**src/rtl/mem_pkg.sv**
```systemverilog
// Shared MEM-stage definitions: opcodes, exec state code, miss FSM states, opcode slice.
`ifndef EXEC
`define EXEC 1'b1
`endif

package mem_pkg;

    localparam logic [4:0] NOP   = 5'b00000;
    localparam logic [4:0] LOAD  = 5'b10000;
    localparam logic [4:0] STORE = 5'b10001;

    typedef enum logic [1:0] {
        IDLE  = 2'd0,
        MREQ  = 2'd1,
        MWAIT = 2'd2
    } fsm_t;

    // The opcode is the top five bits of an ir_w-bit instruction, passed zero-extended.
    function automatic logic [4:0] opcode_of(input logic [31:0] ir, input int ir_w);
        return ir[ir_w-1 -: 5];
    endfunction

endpackage

```
**src/rtl/mem_stage_wbuf_if.sv**
```systemverilog
// Data-memory bus between the MEM stage (master) and data memory (slave).
interface mem_stage_wbuf_if #(
    parameter int DATA_W = 16,
    parameter int ADDR_W = 16
);
    logic              d_req;
    logic              d_we;
    logic [ADDR_W-1:0] d_addr;
    logic [DATA_W-1:0] d_wdata;
    logic              d_gnt;
    logic              d_rvalid;
    logic [DATA_W-1:0] d_rdata;

    modport master (
        output d_req, d_we, d_addr, d_wdata,
        input  d_gnt, d_rvalid, d_rdata
    );

    modport slave (
        input  d_req, d_we, d_addr, d_wdata,
        output d_gnt, d_rvalid, d_rdata
    );
endinterface

```
**src/rtl/mem_wbuf_fifo.sv**
```systemverilog
// Store write buffer: circular FIFO of {addr,data} with per-slot address match and youngest-match data.
// Push is ignored when full and pop when empty, so count stays within 0..DEPTH.
module mem_wbuf_fifo #(
    parameter int DATA_W = 16,
    parameter int ADDR_W = 16,
    parameter int DEPTH  = 4,
    localparam int PW    = $clog2(DEPTH),
    localparam int CW    = PW + 1
) (
    input  logic              clock,
    input  logic              reset,
    input  logic              push,
    input  logic              pop,
    input  logic [ADDR_W-1:0] push_addr,
    input  logic [DATA_W-1:0] push_data,
    input  logic [ADDR_W-1:0] lookup_addr,
    output logic              full,
    output logic              empty,
    output logic [CW-1:0]     count,
    output logic [ADDR_W-1:0] head_addr,
    output logic [DATA_W-1:0] head_data,
    output logic [DEPTH-1:0]  match,
    output logic [DATA_W-1:0] fwd_data
);
    logic [ADDR_W-1:0] addr_q [DEPTH];
    logic [ADDR_W-1:0] addr_d [DEPTH];
    logic [DATA_W-1:0] data_q [DEPTH];
    logic [DATA_W-1:0] data_d [DEPTH];
    logic [PW-1:0]     rd_ptr_q, rd_ptr_d, wr_ptr_q, wr_ptr_d;
    logic [CW-1:0]     cnt_q, cnt_d;
    logic              do_push, do_pop;

    assign full      = (cnt_q == CW'(DEPTH));
    assign empty     = (cnt_q == '0);
    assign count     = cnt_q;
    assign head_addr = addr_q[rd_ptr_q];
    assign head_data = data_q[rd_ptr_q];
    assign do_push   = push && !full;
    assign do_pop    = pop && !empty;

    always_comb begin
        addr_d   = addr_q;
        data_d   = data_q;
        rd_ptr_d = rd_ptr_q;
        wr_ptr_d = wr_ptr_q;
        cnt_d    = cnt_q;
        if (do_push) begin
            addr_d[wr_ptr_q] = push_addr;
            data_d[wr_ptr_q] = push_data;
            wr_ptr_d         = wr_ptr_q + 1'b1;
        end
        if (do_pop) begin
            rd_ptr_d = rd_ptr_q + 1'b1;
        end
        cnt_d = cnt_q + CW'(do_push) - CW'(do_pop);
    end

    // Walk slots oldest to youngest so the last match seen is the youngest one.
    always_comb begin
        logic [PW-1:0] idx;
        logic [PW-1:0] age;
        match    = '0;
        fwd_data = '0;
        for (int i = 0; i < DEPTH; i++) begin
            age      = PW'(i) - rd_ptr_q;
            match[i] = (CW'(age) < cnt_q) && (addr_q[i] == lookup_addr);
        end
        for (int k = 0; k < DEPTH; k++) begin
            idx = rd_ptr_q + PW'(k);
            if ((CW'(k) < cnt_q) && (addr_q[idx] == lookup_addr)) begin
                fwd_data = data_q[idx];
            end
        end
    end

    always_ff @(posedge clock or negedge reset) begin
        if (!reset) begin
            for (int i = 0; i < DEPTH; i++) begin
                addr_q[i] <= '0;
                data_q[i] <= '0;
            end
            rd_ptr_q <= '0;
            wr_ptr_q <= '0;
            cnt_q    <= '0;
        end else begin
            addr_q   <= addr_d;
            data_q   <= data_d;
            rd_ptr_q <= rd_ptr_d;
            wr_ptr_q <= wr_ptr_d;
            cnt_q    <= cnt_d;
        end
    end
endmodule

```
**src/rtl/mem_stage_wbuf.sv**
```systemverilog
// MEM pipeline stage with store write buffer and cache-miss load FSM; optional store-to-load forwarding via MEM_STORE_FWD_EN.
// Stall is combinational: asserted while a miss is launched/outstanding, a store meets a full buffer, or (no forwarding) a load hits the buffer.
module mem_stage_wbuf import mem_pkg::*; #(
    parameter int DATA_W     = 16,
    parameter int ADDR_W     = 16,
    parameter int IR_W       = 16,
    parameter int WBUF_DEPTH = 4,
    localparam int CW        = $clog2(WBUF_DEPTH) + 1
) (
    input  logic              clock,
    input  logic              reset,
    input  logic              state,
    input  logic [IR_W-1:0]   mem_ir,
    input  logic [DATA_W-1:0] reg_C,
    input  logic [DATA_W-1:0] smdr1,
    input  logic              hit,
    input  logic [DATA_W-1:0] cache_out,
    mem_stage_wbuf_if.master  dbus,
    output logic [IR_W-1:0]   wb_ir,
    output logic [DATA_W-1:0] reg_C1,
    output logic              stall,
    output logic [CW-1:0]     wbuf_cnt
);
    fsm_t              fsm_q, fsm_d;
    logic [IR_W-1:0]   wb_ir_q, wb_ir_d;
    logic [DATA_W-1:0] reg_c1_q, reg_c1_d;

    logic              exec_en, is_load, is_store;
    logic [4:0]        op;
    logic [ADDR_W-1:0] addr;
    logic              full, empty, any_match;
    logic [ADDR_W-1:0] head_addr;
    logic [DATA_W-1:0] head_data, fwd_data;
    logic [WBUF_DEPTH-1:0] match;
    logic              miss_launch, raw_block, fwd_take, store_full, push, pop;

    assign exec_en   = (state == `EXEC);
    assign op        = opcode_of(32'(mem_ir), IR_W);
    assign is_load   = (op == LOAD);
    assign is_store  = (op == STORE);
    assign addr      = reg_C[ADDR_W-1:0];
    assign any_match = |match;

    assign push = exec_en && is_store && (fsm_q == IDLE) && !full;
    assign pop  = dbus.d_req && dbus.d_we && dbus.d_gnt;

    mem_wbuf_fifo #(
        .DATA_W (DATA_W),
        .ADDR_W (ADDR_W),
        .DEPTH  (WBUF_DEPTH)
    ) u_wbuf (
        .clock       (clock),
        .reset       (reset),
        .push        (push),
        .pop         (pop),
        .push_addr   (addr),
        .push_data   (smdr1),
        .lookup_addr (addr),
        .full        (full),
        .empty       (empty),
        .count       (wbuf_cnt),
        .head_addr   (head_addr),
        .head_data   (head_data),
        .match       (match),
        .fwd_data    (fwd_data)
    );

    always_ff @(posedge clock or negedge reset) begin
        if (!reset) begin
            fsm_q    <= IDLE;
            wb_ir_q  <= '0;
            reg_c1_q <= '0;
        end else begin
            fsm_q    <= fsm_d;
            wb_ir_q  <= wb_ir_d;
            reg_c1_q <= reg_c1_d;
        end
    end

    always_comb begin
        fsm_d = fsm_q;
        if (exec_en) begin
            case (fsm_q)
                IDLE:    if (miss_launch)   fsm_d = MREQ;
                MREQ:    if (dbus.d_gnt)    fsm_d = MWAIT;
                MWAIT:   if (dbus.d_rvalid) fsm_d = IDLE;
                default: fsm_d = IDLE;
            endcase
        end
    end

    // A load that matches the buffer never launches a miss: it either forwards or waits for the drain.
    always_comb begin
        miss_launch  = 1'b0;
        raw_block    = 1'b0;
        fwd_take     = 1'b0;
        dbus.d_req   = 1'b0;
        dbus.d_we    = 1'b0;
        dbus.d_addr  = '0;
        dbus.d_wdata = '0;
        if (fsm_q == IDLE && is_load) begin
`ifdef MEM_STORE_FWD_EN
            fwd_take    = any_match;
`else
            raw_block   = any_match;
`endif
            miss_launch = !any_match && !hit;
        end
        store_full = is_store && full && (fsm_q == IDLE);
        stall      = (fsm_q != IDLE) || miss_launch || store_full || raw_block;
        if (exec_en) begin
            if (fsm_q == MREQ) begin
                dbus.d_req  = 1'b1;
                dbus.d_addr = addr;
            end else if (fsm_q == IDLE && !miss_launch && !empty) begin
                dbus.d_req   = 1'b1;
                dbus.d_we    = 1'b1;
                dbus.d_addr  = head_addr;
                dbus.d_wdata = head_data;
            end
        end
    end

    always_comb begin
        wb_ir_d  = wb_ir_q;
        reg_c1_d = reg_c1_q;
        if (exec_en) begin
            if (fsm_q == MWAIT && dbus.d_rvalid) begin
                wb_ir_d  = mem_ir;
                reg_c1_d = dbus.d_rdata;
            end else if (stall) begin
                wb_ir_d  = '0;
            end else begin
                wb_ir_d = mem_ir;
                if (fwd_take)     reg_c1_d = fwd_data;
                else if (is_load) reg_c1_d = cache_out;
                else              reg_c1_d = reg_C;
            end
        end
    end

    assign wb_ir  = wb_ir_q;
    assign reg_C1 = reg_c1_q;
endmodule

```
**src/flat_wrapper.sv**
```systemverilog
// flat-port wrapper written by rule: the top's interface ports become plain ports
module mem_stage_wbuf_flat import mem_pkg::*;
#(
    parameter int DATA_W     = 16,
    parameter int ADDR_W     = 16,
    parameter int IR_W       = 16,
    parameter int WBUF_DEPTH = 4,
    localparam int CW        = $clog2(WBUF_DEPTH) + 1
)
  (clock, reset, state, mem_ir, reg_C, smdr1, hit, cache_out, wb_ir, reg_C1, stall, wbuf_cnt, dbus_d_req, dbus_d_we, dbus_d_addr, dbus_d_wdata, dbus_d_gnt, dbus_d_rvalid, dbus_d_rdata);
  mem_stage_wbuf_if #(.DATA_W(DATA_W), .ADDR_W(ADDR_W)) dbus_i ();
  input  logic clock;
  input  logic reset;
  input  logic state;
  input  logic [IR_W-1:0] mem_ir;
  input  logic [DATA_W-1:0] reg_C;
  input  logic [DATA_W-1:0] smdr1;
  input  logic hit;
  input  logic [DATA_W-1:0] cache_out;
  output logic [IR_W-1:0] wb_ir;
  output logic [DATA_W-1:0] reg_C1;
  output logic stall;
  output logic [CW-1:0] wbuf_cnt;
  output wire logic [$bits(dbus_i.d_req)-1:0] dbus_d_req;
  output wire logic [$bits(dbus_i.d_we)-1:0] dbus_d_we;
  output wire logic [$bits(dbus_i.d_addr)-1:0] dbus_d_addr;
  output wire logic [$bits(dbus_i.d_wdata)-1:0] dbus_d_wdata;
  input wire logic [$bits(dbus_i.d_gnt)-1:0] dbus_d_gnt;
  input wire logic [$bits(dbus_i.d_rvalid)-1:0] dbus_d_rvalid;
  input wire logic [$bits(dbus_i.d_rdata)-1:0] dbus_d_rdata;
  assign dbus_d_req = dbus_i.d_req;
  assign dbus_d_we = dbus_i.d_we;
  assign dbus_d_addr = dbus_i.d_addr;
  assign dbus_d_wdata = dbus_i.d_wdata;
  assign dbus_i.d_gnt = dbus_d_gnt;
  assign dbus_i.d_rvalid = dbus_d_rvalid;
  assign dbus_i.d_rdata = dbus_d_rdata;
  mem_stage_wbuf #(.DATA_W(DATA_W), .ADDR_W(ADDR_W), .IR_W(IR_W), .WBUF_DEPTH(WBUF_DEPTH)) u_core (.clock(clock), .reset(reset), .state(state), .mem_ir(mem_ir), .reg_C(reg_C), .smdr1(smdr1), .hit(hit), .cache_out(cache_out), .dbus(dbus_i), .wb_ir(wb_ir), .reg_C1(reg_C1), .stall(stall), .wbuf_cnt(wbuf_cnt));
endmodule
```
**config.mk**
```make
export PLATFORM = ihp-sg13g2
export DESIGN_NAME = mem_stage_wbuf_flat
export DESIGN_NICKNAME = d
export VERILOG_FILES = /design/src/rtl/mem_pkg.sv /design/src/rtl/mem_stage_wbuf_if.sv /design/src/rtl/mem_wbuf_fifo.sv /design/src/rtl/mem_stage_wbuf.sv /design/src/flat_wrapper.sv
export SDC_FILE = /design/constraint.sdc
export NUM_CORES = 1
export LEC_CHECK = 0
export BUFFER_PORTS_ARGS = -buffer_cell sg13g2_buf_2
export CAP_MARGIN = 20
export CORE_MARGIN = 25
export CORE_UTILIZATION = 40
export CTS_CLUSTER_DIAMETER = 30
export CTS_CLUSTER_SIZE = 6
export DETAILED_ROUTE_END_ITERATION = 16
export HOLD_SLACK_MARGIN = 0.08
export SETUP_SLACK_MARGIN = 0.1
export SLEW_MARGIN = 20
export SYNTH_ARGS = -nofsm -noshare
export SYNTH_HDL_FRONTEND = slang
export SYNTH_SLANG_ARGS = --single-unit
```
**constraint.sdc**
```tcl
create_clock -name clock -period 3.8 [get_ports clock]
set_clock_uncertainty 0.2 [all_clocks]
set_input_delay 0.38 -clock clock [delete_from_list [all_inputs] [get_ports clock]]
set_output_delay 0.38 -clock clock [all_outputs]
set_load 0.005 [all_outputs]
```
==> results list, run 1 <==
* Final-report hold violation count: 0
* Number of tap cells added at floorplan: 0
- The worst hold path begins at u_core.wb_ir[15].
- In this run the tightest slew margin relative to its limit is approximately 84%.
* Class of the tightest hold or removal check: reg -> reg
- The clock period could shrink to 3.209 ns.
- Diodes inserted: 0
- In this run the remaining antenna-violating nets after routing total 0.
- The initialized floorplan defines 53 standard-cell rows.
- Entering global routing, the biggest net connects 17 pins.
- CTS tree: built
- STA puts the critical path data required time at roughly 3.2 ns.
* Proportion of netlist area held by the largest area contributor: between 40% and 50%
- For this run, design rule violations remaining after detail routing come to 0.
- Flop-to-flop setup slack: roughly 1.3 ns
- The number of gates resized after CTS was 0.
- The most numerous cell type found on the critical path is buf_1.
- Clock sinks: 169
- Relative area change from synthesis to final layout: 21.46%
- The startpoint identified for the worst register-to-register timing path is u_core.u_wbuf.rd_ptr_q[0].
- Worst setup SP type: input port
* Fill cell count: 2196
* Slew Viols, Final: 0
* Largest cells by area after synthesis: dfrbpq_1, mux2_1, mux4_1, xnor2_1, buf_8
- After synthesis, the netlist uses 33 different library cells.
* Clock root buffer: buf_8
* DR pass1 iterations: 4
* GRT Overall Usage: ~7.3%
* Input/output buffers: about 160
* Unrepaired setup endpoints after global routing: false
- Failing checks: max-fanout violations
- Detailed routing placed a total of 622 um of wire on Metal4.
- GPL Wtd Cong: around 0.59
- The number of clock buffers added by TritonCTS is 49.
- The number of antenna violations at the first check in global routing was 0.
- Hold Crit Endpoint: u_core.wb_ir[15]
- Sequential elements use roughly 50% of the synthesized area.
* Total Metal3 wirelength after detailed routing: ~18 mm
* Skew-Pair Late Insertion Delay: 0.37 ns
* WL final: about 36 mm
* Largest stage delay, worst path: 0.36 ns
- Top-level port count: approximately 160
- DRC marker count from the first detailed-route iteration: roughly 280
- The largest total area in the synthesized netlist belongs to dfrbpq_1.
- After clock tree synthesis, the clock-pin slew on the worst setup and hold paths is 0.02 ns.
* R2R depth: 11
- Chip height: 253.6 um
* Worst hold path cell count: 2
- Via-to-Cell Ratio: ~6.2
- Count of H-tree levels built during CTS: 5
* Slew @ Worst Pin: 0.4100 ns
- The via count of the first global-routing pass came to 7201.
- Die area: 64300 um2
* Dpl cell area: between 15000 and 20000 um2
- Core area: 40680 um2
* Sum of routed wire segments on Metal2: about 17 mm
- Yosys warning count: 1
- Averaged over all synthesized cells, the footprint is approximately 23 um2.
* Result of the run: complete, but fails checks
* Leakage power: roughly 1400 nW
- The finished cells cover around 20000 um2.
* Width of the chip: ~250 um
* Critical path's slowest cell: dlygate4sd3_1
- The top cell types in the final layout, fill and taps aside, are dfrbpq_1, buf_2, mux2_1.
- Initial standard-cell utilization of the core: between 40% and 50%
* Overall power: around 0.0059 W
* Proportion of layout cells with a drive suffix above 1: 20.17%
* Placed wire-length estimate: about 27 mm
- Worst IR drop on VDD: around 7.2 mV
- Setup violations, final: 0
- The first global-routing pass estimated around 53 mm of wire.
- For the final routed database, the setup TNS stands at 0 ns.
* Number of violations of the max-capacitance limit: 0
- Counting every net in the synthesized netlist gives 820.
- Aggregate global routing overflow: 0
- Commonest non-fill, non-tap cell in the layout: dfrbpq_1
- Post-route fraction of the period consumed by the critical path: 84.43%
- The endpoint identified for the worst register-to-register timing path is u_core.wb_ir[8].
- Dividing the detail-routed wire length by the instance count gives between 30 and 40 um.
* Power density over the cells: 291.7 nW/um2
- Synthesis-stage register bit count: roughly 170
- Static timing analysis puts the maximum clock frequency at between 300 and 400 MHz.
* NumNets Final: 1120
* Clock tree buffer depth: 3
* Pins over their fanout limit: 1
- At the worst endpoint, the arrival time is 2.63 ns.
- Kind of critical path: in -> out
- The worst setup path is captured at an output port.
- Synthesis produced a netlist whose cell count is 734.
* Count of vias placed by the detailed router: ~6400
- Of all nets on the critical path, the largest fanout is 8.
- Critical-path cell list: dlygate4sd3_1 > buf_2 > buf_1 > xor2_1 > a21o_1 > nor4_1 > a22oi_1 > nand4_1 > and2_2 > buf_1 > buf_1 > a21o_1 > buf_2
* Cell area after synthesis: between 15000 and 20000 um2
[critical path: cells and delay by family]
kind                      cells  cell delay, ns
AOI/OAI and AO/OA             3            0.39
xor gates and xnor gates      1            0.18
and+or+nand+nor               3            0.60
buffers and inverters         6            1.08
[per-stage QoR]
step / std cells / hold WS, ns / util, % / worst slack (ns)
final: 1041 / 0.08648 / 49.50 / 0.5915
after global routing: 1041 / 0.08516 / 49.50 / 0.3255
after CTS: 1040 / 0.08003 / 49.46 / 0.5297
after detailed placement: 922 / 0.08101 / 43.24 / 0.9000
after floorplan: 734 / 0.07556 / - / 1.799
after global placement: 922 / 0.07758 / 43.24 / 0.9035
[timing repair]
action / 4_1_cts / 5_1_grt
setup buffers: 0 / 0
hold buffers: 60 / 1
hold endpoints to repair: 125 / 1
[registers in the layout, indices dropped and copies added, names as in the netlist]
register / count
u_core.u_wbuf.wr_ptr_q: 2
u_core.reg_C1: 16
u_core.u_wbuf.data_q: 64
u_core.u_wbuf.count: 3
u_core.fsm_q: 2
u_core.u_wbuf.addr_q: 64
u_core.wb_ir: 16
u_core.u_wbuf.rd_ptr_q: 2
[cell families (layout without fill, tap and decap cells)]
group	count (synthesis)	in the layout	share of synthesized area, %
muxes	178	178	23.33
AOI/OAI and AO/OA	86	86	5.307
DFF	169	169	49.94
buffers and inverters	88	395	7.453
xor gates and xnor gates	73	73	6.392
and+or+nand+nor	140	140	7.574
[area by class of cell]
type	instances	area, um2	area share, %
Clock inverter	9	48.99	0.2433
Inverter	22	119.8	0.5947
Clock buffer	49	1504	7.470
Timing Repair Buffer	315	3121	15.50
Sequential cell	169	8279	41.12
Multi-Input combinational cell	477	7063	35.08
[Yosys cell counts]
master and count:
buf_2 2, dfrbpq_1 169, o21ai_1 23, or2_1 1
nor2_1 21, buf_8 21, mux4_1 32, xnor2_1 64
and4_1 1, mux2_1 146, buf_16 4, a21oi_1 35
xor2_1 9, nor2b_1 16, a21oi_2 1, and3_1 1
nor3_1 4, nand2_2 1, buf_4 19, and2_1 38
nand3b_1 1, a221oi_1 2, nand2_1 22, a22oi_1 4
a21o_1 21, nand4_1 17, nor4_1 6, nand3_1 6
inv_1 22, buf_1 20, nand2b_1 1, and2_2 1
nor2_2 3
[metal layers]
| layer | global-route usage (%) | share of wire [%] |
|---|---|---|
| Metal5 | 0 | 0.0083 |
| Metal4 | 0 | 1.7 |
| Metal3 | 13.41 | 51 |
| Metal2 | 15.96 | 47 |
[power breakdown]
| group | switching (W) | total (W) | internal [W] |
|---|---|---|---|
| sequential | 0.000126 | 0.00286 | 0.00274 |
| clock | 0.000591 | 0.00185 | 0.00126 |
| combinational | 0.000450 | 0.00117 | 0.000715 |
[worst max path at each step]
stage	start	endpoint	slack [ns]	cells past startpoint
after floorplan	reg_C[1]	dbus_d_addr[10]	1.80	11
after global placement	reg_C[12]	dbus_d_addr[4]	0.90	12
after detailed placement	reg_C[12]	dbus_d_addr[13]	0.90	12
after CTS	reg_C[12]	dbus_d_addr[13]	0.53	13
after global routing	reg_C[12]	dbus_d_addr[4]	0.33	13
final	reg_C[6]	dbus_d_addr[13]	0.59	13
(Power assumes the default switching activity.)
==> run 2: changes to the inputs <==
Clock period 3.8 ns to 3.3 ns, I/O delays scaled along.
==> results list, run 2 (synthesis gave the netlist of run 1 again) <==
- Largest stage delay, worst path: 0.35 ns
- In the routed design, unresolved DRC markers number 0.
* Hold_ws: ~0.090 ns
* Chip height: between 200 and 300 um
- After detailed routing, the wire length on Metal2 is approximately 18 mm.
- STA classifies the critical path endpoint as an output port.
- Clock root buffer: buf_8
- DRC marker count from the first detailed-route iteration: ~240
- Proportion of layout cells with a drive suffix above 1: 20.06%
- Critical-path cell list: dlygate4sd3_1 > buf_2 > buf_1 > xnor2_1 > nand4_1 > nor4_1 > a22oi_1 > nand4_1 > and2_2 > buf_1 > buf_1 > and2_1 > buf_2
* Diodes inserted: 0
* Arrival time worst endpoint: 2.44 ns
* Class of the tightest hold or removal check: reg -> reg
* Pins over their fanout limit: 1
- Skew-Pair Late Insertion Delay: roughly 0.37 ns
- In this run the count of I/O pins placed on the die edge is ~160.
- Row generation in the floorplan step produced between 50 and 60 rows.
- The library cells used most frequently in the layout, excluding fill and tap cells, are dfrbpq_1, buf_2, mux2_1.
* Overall power: around 0.0068 W
* DR WL Metal4: 392 um
- Worst IR drop on VDD: 3.525 mV
- The worst pin sits at a relative slew slack of 81.33%.
* Required time at the endpoint of the critical path: 2.77 ns
* Final-report hold violation count: 0
- The worst hold path was traced through 2 stages.
- In this run the static leakage power is 1430 nW.
- The via count of the first global-routing pass came to 7312.
- Once detail routing completed, the nets flagged for antenna violations numbered 0.
* Relative area change from synthesis to final layout: 23.80%
- The initial utilization of the core area, before any placement, comes to between 40% and 50%.
* Initial antenna violation count: 0
- Min cycle time layout: 2.975 ns
- Power density over the cells: 330.7 nW/um2
- Critical Path Fanout Max: 8
- Adding up every negative setup slack in the final design gives 0 ns.
- Setup violations remaining at the end of the flow were counted as 0.
* Slew @ Worst Pin: between 0.4 and 0.5 ns
- After clock tree synthesis, the clock-pin slew on the worst setup and hold paths is ~0.020 ns.
- Buffers inserted during clock tree synthesis total 49.
* Via-to-Cell Ratio: about 6.1
* GRT Overall Usage: ~7.5%
- On the critical path the largest part of the delay comes from buffers and inverters.
- In the finished design, the share of the clock period the worst path needs comes to roughly 90%.
- Total Metal3 wirelength after detailed routing: between 15 and 20 mm
- Largest registers: u_core.u_wbuf.addr_q (64), u_core.u_wbuf.data_q (64)
- In this run the standard cell core region covers 40680 um2.
* Width of the chip: 253.6 um
* Logic depth of the worst path, buffers included: 13
- Kind of critical path: in -> out
* Count of H-tree levels built during CTS: 5
- The first global-routing pass estimated between 50 and 60 mm of wire.
- Count of vias placed by the detailed router: approximately 6500
* Unrepaired setup endpoints after global routing: false
- Result of the run: complete, but fails checks
- The library cell used most frequently in the layout, excluding fill and tap cells, is dfrbpq_1.
- For the worst flop-to-flop path, the logic depth is 9.
- Clock tree buffer depth: 3
* Die area: ~64000 um2
- Clock sinks: about 170
- At the end of routability-driven placement, the weighted congestion stood at about 0.60.
* Placed wire-length estimate: about 28 mm
- TritonCTS built the clock tree.
* Slew Viols, Final: 0
* Worst Path Buf+Inv: 6
- WL final: around 37 mm
- Critical path's slowest cell: dlygate4sd3_1
* DR pass1 iterations: 4
* Number of tap cells added at floorplan: 0
* Worst setup SP type: input port
* Fill cell count: around 2200
- The final layout contains roughly 1100 nets.
- Entering global routing, the biggest net connects 17 pins.
- After detailed routing, the average wire length per cell comes to 34.44 um.
* Aggregate global routing overflow: 0
* Timing-limited maximum frequency: between 300 and 400 MHz
* Input/output buffers: 155
* Number of violations of the max-capacitance limit: 0
- The checks that failed: max-fanout violations.
* Critical path's most frequent cell: buf_1
[run 2: changes by cell type in the layout (fill, tap and decap cells not counted), sizes merged]
cell,before,now
dlygate4sd3,61,80
buf,303,310
[run 2: path summary, 6_finish.rpt]
| kind | endpoint | slack (ns) | startpoint |
|---|---|---|---|
| max | dbus_d_wdata[0] | 0.33 | reg_C[10] |
| min | u_core.wb_ir[15] | 0.09 | u_core.wb_ir[15] |
| max reg2reg | u_core.wb_ir[11] | 0.89 | u_core.u_wbuf.rd_ptr_q[0] |
| min reg2reg | u_core.wb_ir[15] | 0.09 | u_core.wb_ir[15] |
| max in group asynchronous | u_core.reg_C1[13] | 1.57 | reset |
| min in group asynchronous | u_core.u_wbuf.data_q[19] | 0.41 | reset |
[run 2: where the power goes]
group | total (W) | switching [W] | internal [W]
combinational | 0.00136 | 0.000516 | 0.000839
clock | 0.00213 | 0.000685 | 0.00145
sequential | 0.00330 | 0.000151 | 0.00315
total | 0.00679 | 0.00135 | 0.00543
[run 2: final cells by class]
class | count | area [um2] | area share (%)
repair buffers | 341 | 3498 | 17.04
inverters | 22 | 119.8 | 0.5834
multi-input cells | 477 | 7074 | 34.47
clock buffers | 49 | 1504 | 7.329
flip-flops and latches | 169 | 8279 | 40.34
clock inverters | 9 | 48.99 | 0.2387
[run 2: repair_timing]
action / CTS / global route
resized for setup: 0 / 1
setup endpoints to repair: 0 / 19
hold endpoints to repair: 131 / 0
setup buffers: 0 / 4
hold buffers: 80 / 0
[run 2: worst register-to-register path: stages, from the launching register on]
cell           delay (ns)
dfrbpq_1             0.22
buf_1                0.30
a221oi_1             0.18
nor4_1               0.21
a22oi_1              0.19
nand3_1              0.12
a21o_1               0.25
buf_1                0.18
o21ai_1              0.07
dlygate4sd3_1        0.37
[run 2: per-stage QoR]
| step | util (%) | instances | instance area [um2] | worst slack, ns |
|---|---|---|---|---|
| floorplan | - | 734 | 16580 | 1.399 |
| global placement | 43.33 | 925 | 17630 | 0.5958 |
| detailed placement | 43.33 | 925 | 17630 | 0.5783 |
| CTS | 50.36 | 1063 | 20480 | 0.1985 |
| global route | 50.46 | 1067 | 20520 | 0.1351 |
| finish | 50.46 | 1067 | 20520 | 0.3251 |
[run 2: metal layers]
layer	share of wire, %	GRT usage, %	up-vias
Metal1	-	-	3415
Metal2	48	16.51	3062
Metal3	51	13.71	64
Metal4	1.1	0	0
Metal5	0	0	-
==> run 3: changes to the inputs <==
Clock period 3.3 ns to 2.79 ns, I/O delays scaled along.
==> results list, run 3 (synthesis gave the netlist of run 1 again) <==
- Skew-Pair Late Insertion Delay: around 0.38 ns
- Once routing completed, OpenROAD measured the worst setup slack at ~0.28 ns.
- Dpl cell area: 17650 um2
* Clock tree buffer depth: 3
* CTS tree: built
* GPL Wtd Cong: 0.5959
- Non-Filler Instances: roughly 1100
- Result of the run: complete, but fails checks
- The first routing iteration left 345 violations.
- For this design, the sink count on the clock tree is approximately 170.
- In the routed design, unresolved DRC markers number 0.
- Top-level port count: 156
* Chip height: about 250 um
- In this run the clock root is driven by a buf_8.
- At the pin with the least slew margin, the transition time is about 0.57 ns.
- Relative area change from synthesis to final layout: 25.81%
- The most critical setup path has its startpoint at u_core.u_wbuf.rd_ptr_q[0].
* Headroom to the max-slew limit: roughly 77%
- Largest stage delay, worst path: 0.30 ns
- The number of antenna violations at the first check in global routing is 0.
* Placed wire-length estimate: 27.26 mm
* Final-report hold violation count: 0
- CTS built an H-tree with a depth of 5.
* Nature of the critical path endpoint: output port
- Global-route wire length before repair: approximately 56 mm
* Worst setup SP type: flop
* GRT Overall Usage: 7.690%
* Proportion of layout cells with a drive suffix above 1: approximately a fifth
* WL final: ~38 mm
- In this run the remaining antenna-violating nets after routing total 0.
- Clock-pin slew was measured on the worst setup and hold paths at approximately 0.02 ns.
* Placement-stage worst setup slack: 0.2288 ns
- Slew Viols, Final: 0
- Largest registers: u_core.u_wbuf.addr_q (64), u_core.u_wbuf.data_q (64)
- Required time at the endpoint of the critical path: around 2.3 ns
- Unrepaired setup endpoints after global routing: false
* Number of global-route vias before repair: 7402
- The die covers 64300 um2.
- Critical-path cell list: buf_1 > buf_1 > buf_2 > buf_4 > mux4_1 > and2_1 > buf_2
- The tightest min-delay check is of the in -> async type.
- Buffers inserted during clock tree synthesis total 49.
- Before antenna repair, the detailed router went through 4 iterations.
- Leading cell types in the layout, fill and taps excluded: dfrbpq_1, buf_2, mux2_1
* Kind of critical path: reg -> out
- Across the run, the number of max-cap violations was 0.
- The initial utilization of the core area, before any placement, comes to around 41%.
- Aggregate global routing overflow: 0
- R2R Path End: u_core.u_wbuf.addr_q[37]
- Failing checks: max-fanout violations
- Largest net degree at the start of global routing: 17
* Startpoint of the lowest-slack register-to-register path: u_core.u_wbuf.count[1]
- Placement row count: 53
* Critical Path Fanout Max: 8
- R2R depth: 9
- Post-route setup TNS: 0 ns
* Critical path's slowest cell: mux4_1
- Buffers placed on the I/O ports in this run total 155.
* Diodes inserted: 0
- Routed wire length per instance: 34.96 um
* Min cycle time layout: about 2.5 ns
- Count of vias placed by the detailed router: between 6000 and 7000
- The library cell used most frequently in the layout, excluding fill and tap cells, is dfrbpq_1.
- Flop-to-flop setup slack: around 0.44 ns
* Power density over the cells: ~390 nW/um2
- Via-to-Cell Ratio: roughly 6.2
* Width of the chip: 253.6 um
- The worst-case IR drop observed on VDD is 6.924 mV.
* Pins over their fanout limit: 1
- Setup violations, final: 0
- The analysis attributes to cell leakage a power of between 1000 and 1500 nW.
- Including well taps, the total number of placed cells is 925.
- The core region is 40680 um2.
* Post-route fraction of the period consumed by the critical path: between 80 and 90%
* Number of tap cells added at floorplan: 0
- For this run, the top clock speed supported by timing is between 300 and 400 MHz.
* Final instance area: between 20000 and 25000 um2
- For this run, the post-layout net count is 1167.
- Arrival time worst endpoint: roughly 2.0 ns
## run 3: repair_timing
action,4_1_cts,5_1_grt
cloned,0,0
hold endpoints to repair,145,4
pin swaps,0,5
endpoints found under the setup margin,8,34
setup buffers,0,11
hold buffers,91,3
resized for setup,1,7
## run 3: power by group
part / switching (W) / total, W / internal [W]
logic: 0.000632 / 0.00166 / 0.00103
clock network: 0.000818 / 0.00253 / 0.00171
registers: 0.000174 / 0.00390 / 0.00373
## run 3: critical path, delay by kind of cell (launching register included)
kind	cells	cell delay (ns)
buffers and inverters	5	1.00
multiplexers	1	0.30
flip-flops	1	0.25
AND/OR/NAND/NOR	1	0.10
## run 3: worst max-delay path by stage
stage	end	depth (start not counted)
global route	dbus_d_addr[13]	10
global placement	dbus_d_addr[13]	12
floorplan	dbus_d_addr[10]	11
CTS	dbus_d_addr[13]	10
finish	dbus_d_wdata[7]	7
detailed placement	dbus_d_addr[13]	12
## run 3: cell type report
type	count	area, um2
clock buffer	49	1504
clock inverter	9	48.99
fill	2098	19820
inverter	22	119.8
multi-input combinational	477	7082
sequential	169	8279
timing repair buffer	362	3823
## run 3: routing by layer
layer | routed length, um | GRT usage, % | share of wire [%] | up-vias
Metal3 | 18530 | 13.48 | 49 | 88
Metal4 | 394 | 0.05350 | 1.0 | 0
Metal1 | - | - | - | 3440
Metal2 | 19120 | 17.60 | 50 | 3214
Metal5 | 0 | 0 | 0 | -
## run 3: metrics by stage
| stage | hold WS [ns] | utilization, % | power [W] |
|---|---|---|---|
| 2_1_floorplan | 0.07556 | - | 0.005120 |
| 3_3_place_gp | 0.07758 | 43.40 | 0.005463 |
| 3_5_place_dp | 0.08037 | 43.40 | 0.005463 |
| 4_1_cts | 0.08025 | 50.88 | 0.008085 |
| 5_1_grt | 0.09501 | 51.27 | 0.008356 |
| 6_report | 0.08616 | 51.27 | 0.008093 |
